$ cat src/rtl/bcd_serial_adder.sv
// Digit-serial BCD adder, LSD first, valid/ready on both sides with a one-entry output register.
// Optional macro BCD_SELFCHECK_EN adds internal digit range checks on top of the validator flags.
module bcd_serial_adder #(
    parameter int NDIG = 4
) (
    input  logic       clk,
    input  logic       reset,
    input  logic       in_valid,
    output logic       in_ready,
    input  logic       in_first,
    input  logic       in_last,
    input  logic [0:3] a_digit,
    input  logic [0:3] b_digit,
    input  logic       a_inv,
    input  logic       b_inv,
    output logic       out_valid,
    input  logic       out_ready,
    output logic [0:3] sum_digit,
    output logic       out_last,
    output logic       carry_out,
    output logic       digit_err,
    output logic       op_err
);

    localparam int CW = $clog2(NDIG + 1);

    typedef enum logic {
        IDLE,
        RUN
    } state_t;

    typedef struct packed {
        logic [3:0] sum;
        logic       last;
        logic       cout;
        logic       derr;
        logic       oerr;
    } beat_t;

    state_t        state_q, state_d;
    logic [CW-1:0] cnt_q, cnt_d;
    logic          carry_q, carry_d;
    logic          err_q, err_d;
    beat_t         out_q, out_d;
    logic          ov_q, ov_d;

    logic          accept;
    logic          take;
    logic          invalid;
    logic          carry_in;
    logic          acc_in;
    logic [CW-1:0] cnt_beat;
    logic [4:0]    s;
    logic [4:0]    s_adj;
    logic [3:0]    digit;
    logic          c_next;
    logic          ovf;
    logic          fin;
    logic          err_all;

    assign in_ready = ~ov_q | out_ready;
    assign accept   = in_valid & in_ready;
    // Beats arriving in IDLE without in_first belong to no operation and are dropped.
    assign take     = accept & (in_first | (state_q == RUN));

`ifdef BCD_SELFCHECK_EN
    assign invalid = a_inv | b_inv | (a_digit > 4'd9) | (b_digit > 4'd9);
`else
    assign invalid = a_inv | b_inv;
`endif

    assign carry_in = in_first ? 1'b0 : carry_q;
    assign acc_in   = in_first ? 1'b0 : err_q;
    assign cnt_beat = in_first ? CW'(1) : cnt_q + CW'(1);

    assign s     = {1'b0, a_digit} + {1'b0, b_digit} + {4'b0, carry_in};
    assign s_adj = s + 5'd6;

    always_comb begin
        digit  = s[3:0];
        c_next = 1'b0;
        if (invalid) begin
            digit  = 4'hF;
            c_next = 1'b0;
        end else if (s > 5'd9) begin
            digit  = s_adj[3:0];
            c_next = 1'b1;
        end
    end

    // Hitting NDIG without in_last force-closes the operation as an error.
    assign ovf     = ~in_last & (cnt_beat == CW'(NDIG));
    assign fin     = in_last | ovf;
    assign err_all = acc_in | invalid | ovf;

    always_comb begin
        state_d = state_q;
        cnt_d   = cnt_q;
        carry_d = carry_q;
        err_d   = err_q;
        out_d   = out_q;
        ov_d    = ov_q;
        if (ov_q && out_ready) begin
            ov_d = 1'b0;
        end
        if (take) begin
            state_d    = fin ? IDLE : RUN;
            cnt_d      = fin ? '0 : cnt_beat;
            carry_d    = c_next;
            err_d      = err_all;
            out_d.sum  = digit;
            out_d.last = fin;
            out_d.cout = fin & c_next;
            out_d.derr = invalid;
            out_d.oerr = fin & err_all;
            ov_d       = 1'b1;
        end
    end

    always_ff @(posedge clk) begin
        if (reset) begin
            state_q <= IDLE;
            cnt_q   <= '0;
            carry_q <= 1'b0;
            err_q   <= 1'b0;
            out_q   <= '0;
            ov_q    <= 1'b0;
        end else begin
            state_q <= state_d;
            cnt_q   <= cnt_d;
            carry_q <= carry_d;
            err_q   <= err_d;
            out_q   <= out_d;
            ov_q    <= ov_d;
        end
    end

    assign out_valid = ov_q;
    assign sum_digit = out_q.sum;
    assign out_last  = out_q.last;
    assign carry_out = out_q.cout;
    assign digit_err = out_q.derr;
    assign op_err    = out_q.oerr;

endmodule

$ cat config.mk
export PLATFORM = asap7
export DESIGN_NAME = bcd_serial_adder
export DESIGN_NICKNAME = d
export VERILOG_FILES = /design/src/rtl/bcd_serial_adder.sv
export SDC_FILE = /design/constraint.sdc
export NUM_CORES = 1
export LEC_CHECK = 0
export BUFFER_PORTS_ARGS = -buffer_cell BUFx2_ASAP7_75t_R
export CAP_MARGIN = 40
export CORE_MARGIN = 1
export CORE_UTILIZATION = 53
export CORNER = TC
export CTS_CLUSTER_SIZE = 30
export DETAILED_ROUTE_END_ITERATION = 7
export PLACE_DENSITY = 0.85
export SLEW_MARGIN = 20
export SYNTH_ARGS = -nofsm -noshare
export SYNTH_HDL_FRONTEND = slang
export SYNTH_SLANG_ARGS = --single-unit
$ cat constraint.sdc
# times in ps, capacitances in fF
create_clock -name clk -period 415 [get_ports clk]
set_input_delay 62.25 -clock clk [delete_from_list [all_inputs] [get_ports clk]]
set_output_delay 62.25 -clock clk [all_outputs]
set_load 0.5 [all_outputs]
==> results of run 1 <==
## stage by stage
stage	area, um^2	TNS [ps]	power, mW	util [%]	setup slack (ps)
6_report	16.0	0	0.109	67.0	35.1
5_1_grt	16.0	0	0.112	67.0	24.5
4_1_cts	16.0	0	0.109	67.0	36.2
3_5_place_dp	15.6	-0.494	0.0788	65.2	-0.494
3_3_place_gp	15.6	0	0.0781	65.2	11.7
2_1_floorplan	13.0	0	0.0715	-	43.7
## worst max-delay path: cells and delay by family, from the launching register on
family                   cells  cell delay [ps]
AND/OR/NAND/NOR              2               46
flip-flops                   1               58
adder cells (fa/ha/maj)      4              173
AO/OA/AOI/OAI                3               91
## final cells by class
cell class              instances  area [um^2]
multi-input cells              59         7.14
repair buffers                 26         1.91
fillers                       125         7.89
clock buffers                   4        0.423
inverters                      25         1.09
well taps                      36         1.05
flip-flops and latches         15         4.37
## cells in the final DEF (no fill, tap or decap)
master | synthesis | routed
AND3x1 | 5 | 5
AND4x1 | 1 | 1
AO21x1 | 3 | 3
AO221x1 | 1 | 1
AO31x2 | 1 | 1
AO32x1 | 1 | 1
AO33x2 | 1 | 1
AOI211x1 | 3 | 3
AOI21x1 | 2 | 2
BUFx10 | 0 | 1
BUFx2 | 2 | 28
BUFx3 | 0 | 1
DFFHQNx1 | 15 | 15
FAx1 | 3 | 3
INVx1 | 25 | 25
MAJx2 | 2 | 2
NAND2x1 | 1 | 1
NAND3x1 | 2 | 2
NOR2x1 | 6 | 6
OA211x2 | 8 | 8
OA21x2 | 6 | 6
OA31x2 | 2 | 2
OR2x2 | 4 | 4
OR3x1 | 3 | 3
OR4x1 | 1 | 1
OR5x1 | 1 | 1
XNOR2x2 | 1 | 1
XOR2x2 | 1 | 1
## layer usage
metal / track usage (%) / up-vias / share of wire, %
M1: - / 393 / -
M4: 1.96 / 18 / 7.3
M7: 0 / - / 0
M3: 12.2 / 57 / 47
M6: 0 / 0 / 0
M2: 12.9 / 512 / 38
M5: 3.30 / 0 / 6.4
## final timing paths
| check | endpoint | slack [ps] | depth (start not counted) |
|---|---|---|---|
| worst min-delay path | out_valid$_SDFFE_PP0P_ | 36 | 2 |
| worst max-delay path | sum_digit[2]$_SDFFE_PP0P_ | 35 | 9 |
| worst min register to register | op_err$_SDFFE_PP0P_ | 59 | 1 |
| worst max register to register | sum_digit[2]$_SDFFE_PP0P_ | 35 | 9 |
## power by group
group	total [mW]	switching (mW)	internal (mW)
Combinational	0.0298	0.0152	0.0146
Clock	0.0324	0.0149	0.0175
Sequential	0.0472	0.00136	0.0458
Total	0.109	0.0314	0.0780
## logic make-up after synthesis
logic type,Yosys count,synth area share (%)
xor+xnor,2,2.46
compound gates,28,27.9
fa+ha+maj,5,6.70
flops,15,33.5
buf+inv,29,11.7
simple gates,24,17.7
==> results.cfg, run 1 <==
[floorplan]
die_w_um = 6.96
rows = 18
design.core.area_um2 = 23.9
initial_core_util_pct = 54.6
floorplan.io_pins = 26
die-area_um2 = 48.5
die_y_um = 6.96

[yosys]
ys_async_sr_fraction_pct = 0
netlist_area_um2 = 13.0
synth_nets = 122
yosysWarnings = 1
synth_top_area_cell = DFFHQNx1
synth_ff_type = DFFHQNx1
synth_top_area_share_pct = 33.5
synthTopCellsByCount = INVx1, DFFHQNx1, OA211x2
yosysMostFrequentCell = INVx1
synth_area_leaders = DFFHQNx1, INVx1, OA211x2
synth-seq-cells = 15
synth_cell_types = 27
avgSynthCellArea_um2 = 0.127
ys_seq_area_share_pct = 33.5
syn_inst = 103

[sta]
setup_viol = 0
clock-skew-final_ps = 3.46
min_period_over_period_pct = 91.5
hold_viol = 0
slew_headroom_pct = 64.9
slew_viol_final = 0
tightest_slew_ps = 112
fin_crit_ps = 380
rsz0062_at_grt = false
holdWs_ps = 36.2
max_freq_mhz = 2630

[min_path]
min_from = reset
hp-class = input port to register

[clock_tree]
cts_tree = done
worstSkewPairLatency_ps = 44
cts_resized = 0
post-cts-setup-buffer-count = 0
htreeDepth = 1
cts_root_buf = BUFx2
cts_sinks = 15
numCtsBuffers = 3
cts_max_path_buffers = 2
cts_hold_buffers = 0
path_clk_slew_ps = 30

[route]
via_count = 980
m3WireLength_um = 111
dr.first_iter.drc_count = 19
dr.pass1.iters = 2
viasPerCell = 5.94
wl_per_cell_um = 1.42
drt_wl_total_um = 234
wl_m4_um = 17
drc_errors = 0
drt-m2-wl_um = 90
drtAntennaViolNets = 0

[run_status]
status = complete, no violations

[critical_path]
path_max_fanout = 4
critPathMaxStageDelay_ps = 88
required_ps = 448
endpoint_kind = register
crit_type = register to register
crit_path_cell_trace = OR2x2 > FAx1 > MAJx2 > MAJx2 > FAx1 > NAND3x1 > OA211x2 > OA211x2 > AOI211x1
timing.rr.start = carry_q$_SDFFE_PP0P_
startpoint = carry_q$_SDFFE_PP0P_
cp_data_arrival_time_ps = 413
cpMaxStageDelayCell = FAx1
cp-start-kind = register

[global_routing]
overflow = 0
grt_max_degree = 14
grt_use_total_pct = 6.18
grt_pass1_vias = 1001
grt_pass1_wl_um = 395

[flow_run]
drv_cap = 0

[cells_and_area]
final_cells = 165
antenna_cells = 0
final_net_count = 149
largest_reg_flops = 4
drive_gt1_share_pct = 43.4
area_delta_synth_final_pct = 22.6

[power]
powerDensity_nw_per_um2 = 6840
cellLeakagePower_nw = 12.3
irDropWorstVdd_uv = 2880

[placement]
portBuffers = 25
placedCellCount = 161
gp_congestion = 0.476
dpl.hpwl_um = 193
Note: power is estimated with default switching activity, not from simulation.
==> run 2, diff against run 1 <==
--- a/config.mk
+++ b/config.mk
@@ -12,6 +12,7 @@
 export CORNER = TC
 export CTS_CLUSTER_SIZE = 30
 export DETAILED_ROUTE_END_ITERATION = 7
+export MAX_ROUTING_LAYER = M5
 export PLACE_DENSITY = 0.85
 export SLEW_MARGIN = 20
 export SYNTH_ARGS = -nofsm -noshare
==> results.cfg, run 2 (synthesis results as in run 1) <==
[critical_path]
crit_type = register to register
path_max_fanout = 4
critPathMaxStageDelay_ps = 89
cp_top_family = adder cells
cp_data_arrival_time_ps = 414
endpoint_kind = register
cp-start-kind = register
reg2reg_depth = 9
critPathBufInv = 0
crit_path_cell_trace = OR2x2 > FAx1 > MAJx2 > MAJx2 > FAx1 > NAND3x1 > OA211x2 > OA211x2 > AOI211x1
reg2reg_setup_slack_ps = 34
r2r-end = sum_digit[2]$_SDFFE_PP0P_
timing.rr.start = carry_q$_SDFFE_PP0P_
cpMaxStageDelayCell = FAx1
required_ps = 448

[clock_tree]
path_clk_slew_ps = 29
numCtsBuffers = 3
htreeDepth = 1
cts_resized = 0
cts_tree = done
cts_sinks = 15
worstSkewPairLatency_ps = 44
post-cts-setup-buffer-count = 0
cts_max_path_buffers = 2
cts_root_buf = BUFx2
cts_hold_buffers = 0

[global_routing]
grt_pass1_vias = 997
busiest_layer = M2
grt_use_total_pct = 8.06
grt_max_degree = 14
overflow = 0
grtUsagem3_pct = 12.1
use_m4_pct = 1.79
grtUsagem2_pct = 13.1
grt_pass1_wl_um = 396

[min_path]
min_to = state_q$_SDFFE_PP0P_
min_from = reset
hp-class = input port to register
whs_path_depth = 2

[sta]
slew_viol_final = 0
max_freq_mhz = 2620
rsz0062_at_grt = false
clock-skew-final_ps = 2.88
fin_crit_ps = 381
setup_viol = 0
tightest_slew_ps = 114
min_period_over_period_pct = 91.9
slew_headroom_pct = 64.3
totalNegativeSetupSlack_ps = 0
hold_viol = 0

[placement]
place_area_um2 = 15.6
gp_congestion = 0.523
portBuffers = 25
dpl.hpwl_um = 193

[run_status]
status = complete, no violations

[route]
via_count = 972
wl_per_cell_um = 1.41
dr.first_iter.drc_count = 34
drtAntennaViolNets = 0
viasPerCell = 5.89
dr.pass1.iters = 2
drc_errors = 0
drt_wl_total_um = 232

[cells_and_area]
layout_common_cells = BUFx2, INVx1, DFFHQNx1
final_net_count = 149
area_delta_synth_final_pct = 22.6
antenna_cells = 0
largest_reg_flops = 4
final_area_um2 = 16.0
layout_commonest_cell = BUFx2
drive_gt1_share_pct = 43.4

[floorplan]
die_w_um = 6.96
initial_core_util_pct = 54.6
rows = 18
floorplan.io_pins = 26
design.core.area_um2 = 23.9
die_y_um = 6.96
die-area_um2 = 48.5

[power]
cellLeakagePower_nw = 12.3
powerDensity_nw_per_um2 = 6840
irDropWorstVdd_uv = 2860

[flow_run]
drv_cap = 0
## run 2: worst max-delay path by stage
stage	slack, ps	endpoint	cells after the start	startpoint
after global placement	12	sum_digit[2]$_SDFFE_PP0P_	10	in_first
final	34	sum_digit[2]$_SDFFE_PP0P_	9	carry_q$_SDFFE_PP0P_
after CTS	36	sum_digit[2]$_SDFFE_PP0P_	9	carry_q$_SDFFE_PP0P_
after floorplan	44	sum_digit[2]$_SDFFE_PP0P_	9	in_first
after global routing	25	sum_digit[2]$_SDFFE_PP0P_	9	carry_q$_SDFFE_PP0P_
after detailed placement	-0.5	sum_digit[2]$_SDFFE_PP0P_	10	in_first
## run 2: stage by stage
stage / power [mW] / hold WS (ps) / instances / utilization (%) / setup WS [ps]
floorplan: 0.0715 / 55.4 / 103 / - / 43.7
global placement: 0.0781 / 57.7 / 161 / 65.2 / 11.6
detailed placement: 0.0788 / 58.6 / 161 / 65.2 / -0.532
CTS: 0.109 / 35.9 / 165 / 67.0 / 36.2
global route: 0.112 / 35.3 / 165 / 67.0 / 24.5
finish: 0.109 / 36.6 / 165 / 67.0 / 33.7
## run 2: worst register-to-register path: stages (launching register included)
cell      delay [ps]
DFFHQNx1          58
OR2x2             29
FAx1              28
MAJx2             31
MAJx2             25
FAx1              90
NAND3x1           18
OA211x2           40
OA211x2           36
AOI211x1          15
## run 2: layer usage
metal	vias up	part of all wire (%)	wire length, um
M7	-	0	0
M6	0	0	0
M5	0	6.5	15
M4	18	5.6	13
M3	50	47	110
M2	511	40	92
M1	393	-	-
## run 2: power breakdown
part	internal [mW]	switching, mW
logic	0.0146	0.0152
registers	0.0458	0.00136
clock network	0.0175	0.0148
total	0.0780	0.0314
## run 2: cell type report
class                      count  area, um^2
fill                         125        7.89
multi-input combinational     59        7.14
sequential                    15        4.37
timing repair buffer          26        1.91
inverter                      25        1.09
tap                           36        1.05
clock buffer                   4       0.423
==> run 3, diff against run 2 <==
--- a/config.mk
+++ b/config.mk
@@ -8,12 +8,12 @@
 export BUFFER_PORTS_ARGS = -buffer_cell BUFx2_ASAP7_75t_R
 export CAP_MARGIN = 40
 export CORE_MARGIN = 1
-export CORE_UTILIZATION = 53
+export CORE_UTILIZATION = 50
 export CORNER = TC
 export CTS_CLUSTER_SIZE = 30
 export DETAILED_ROUTE_END_ITERATION = 7
 export MAX_ROUTING_LAYER = M5
-export PLACE_DENSITY = 0.85
+export PLACE_DENSITY = 0.82
 export SLEW_MARGIN = 20
 export SYNTH_ARGS = -nofsm -noshare
 export SYNTH_HDL_FRONTEND = slang
==> results.cfg, run 3 (synthesis results as in run 1) <==
[run_status]
status = complete, no violations

[route]
viasPerCell = 5.69
drc_errors = 0
dr.first_iter.drc_count = 16
wl_per_cell_um = 1.39
dr.pass1.iters = 4
drtAntennaViolNets = 0
via_count = 945
drt_wl_total_um = 231

[cells_and_area]
multiInputGateArea_um2 = 7.14
final_cells = 166
area_delta_synth_final_pct = 22.2
antenna_cells = 0
layout_common_cells = BUFx2, INVx1, DFFHQNx1
layout_commonest_cell = BUFx2
drive_gt1_share_pct = 43.8
seq_area_um2 = 4.37
final_net_count = 150
fill_cells = 151
largest_reg_flops = 4

[global_routing]
overflow = 0
grt_pass1_wl_um = 402
grt_max_degree = 14
use_m4_pct = 3.01
busiest_layer = M3
grtUsagem3_pct = 13.0
grt_pass1_vias = 1005
grtUsagem2_pct = 12.0
grt_use_total_pct = 8.01

[power]
switchingPower_mw = 0.0299
power.total_mw = 0.100
cellLeakagePower_nw = 12.1
switching_share_pct = 29.8
comb_power_share_pct = 29.8
p_seq_share_pct = 47.0
clkPwrFrac_pct = 23.2
irDropWorstVdd_uv = 3870
intPower_mw = 0.0705
powerDensity_nw_per_um2 = 6290

[floorplan]
design.core.area_um2 = 24.7
initial_core_util_pct = 52.9
die_y_um = 7.11
rows = 18
floorplan.io_pins = 26
die_w_um = 7.11
die-area_um2 = 50.5

[sta]
hold_viol = 0
clock-skew-final_ps = 2.82
tightest_slew_ps = 104
max_freq_mhz = 2700
slew_headroom_pct = 67.7
rsz0062_at_grt = false
fin_crit_ps = 371
setup_viol = 0
min_period_over_period_pct = 89.4
holdWs_ps = 38.5
totalNegativeSetupSlack_ps = 0
slew_viol_final = 0

[clock_tree]
path_clk_slew_ps = 27
numCtsBuffers = 3
cts_tree = done
cts_sinks = 15
cts_root_buf = BUFx2
cts_max_path_buffers = 2
cts_hold_buffers = 0
post-cts-setup-buffer-count = 0
worstSkewPairLatency_ps = 43
cts_resized = 0
htreeDepth = 1

[critical_path]
path_max_fanout = 4
cp-start-kind = register
endpoint_kind = register
crit_type = register to register
required_ps = 447
cp_data_arrival_time_ps = 403

[placement]
portBuffers = 25
dpl.hpwl_um = 195
gp_congestion = 0.539
placedCellCount = 162

[min_path]
hp-class = input port to register

[flow_run]
drv_cap = 0
[run 3: changes by cell type in the layout (fill, tap and decap cells not counted), sizes merged]
cell  delta
BUF      +1
[run 3: final cells by class]
| class | instances | area share, % |
|---|---|---|
| Clock buffer | 4 | 1.83 |
| Inverter | 25 | 6.86 |
| Sequential cell | 15 | 27.4 |
| Tap cell | 36 | 6.58 |
| Timing Repair Buffer | 27 | 12.5 |
| Multi-Input combinational cell | 59 | 44.8 |
[run 3: path summary, 6_finish.rpt]
| kind | slack [ps] | startpoint | to | depth (start not counted) |
|---|---|---|---|---|
| worst max-delay path | 44 | carry_q$_SDFFE_PP0P_ | sum_digit[2]$_SDFFE_PP0P_ | 9 |
| worst min-delay path | 39 | reset | state_q$_SDFFE_PP0P_ | 2 |
| worst max register to register | 44 | carry_q$_SDFFE_PP0P_ | sum_digit[2]$_SDFFE_PP0P_ | 9 |
| worst min register to register | 58 | err_q$_SDFFE_PP0P_ | err_q$_SDFFE_PP0P_ | 1 |
[run 3: power groups by stage]
stage               clock (mW)  combinational [mW]  sequential (mW)
detailed placement           0              0.0300           0.0490
floorplan                    0              0.0227           0.0488
CTS                     0.0235              0.0301           0.0472
global route            0.0253              0.0314           0.0473
finish                  0.0233              0.0299           0.0471
global placement             0              0.0295           0.0489
[run 3: worst max-delay path, stage by stage (launching register included)]
cell and delay, ps:
DFFHQNx1 57, OR2x2 29, FAx1 29, MAJx2 31
MAJx2 25, FAx1 83, NAND3x1 16, OA211x2 39
OA211x2 36, AOI211x1 14
[run 3: metal layers]
| layer | routed length [um] | part of all wire, % |
|---|---|---|
| M7 | 0 | 0 |
| M6 | 0 | 0 |
| M5 | 12 | 5.2 |
| M4 | 25 | 11 |
| M3 | 113 | 49 |
| M2 | 79 | 34 |
[run 3: per-stage QoR]
step / instance area [um^2] / worst slack [ps] / util (%)
floorplan: 13.0 / 43.7 / -
global placement: 15.7 / 20.9 / 63.5
detailed placement: 15.7 / 13.2 / 63.5
CTS: 16.0 / 42.4 / 64.7
global route: 16.0 / 31.0 / 64.7
finish: 16.0 / 44.2 / 64.7
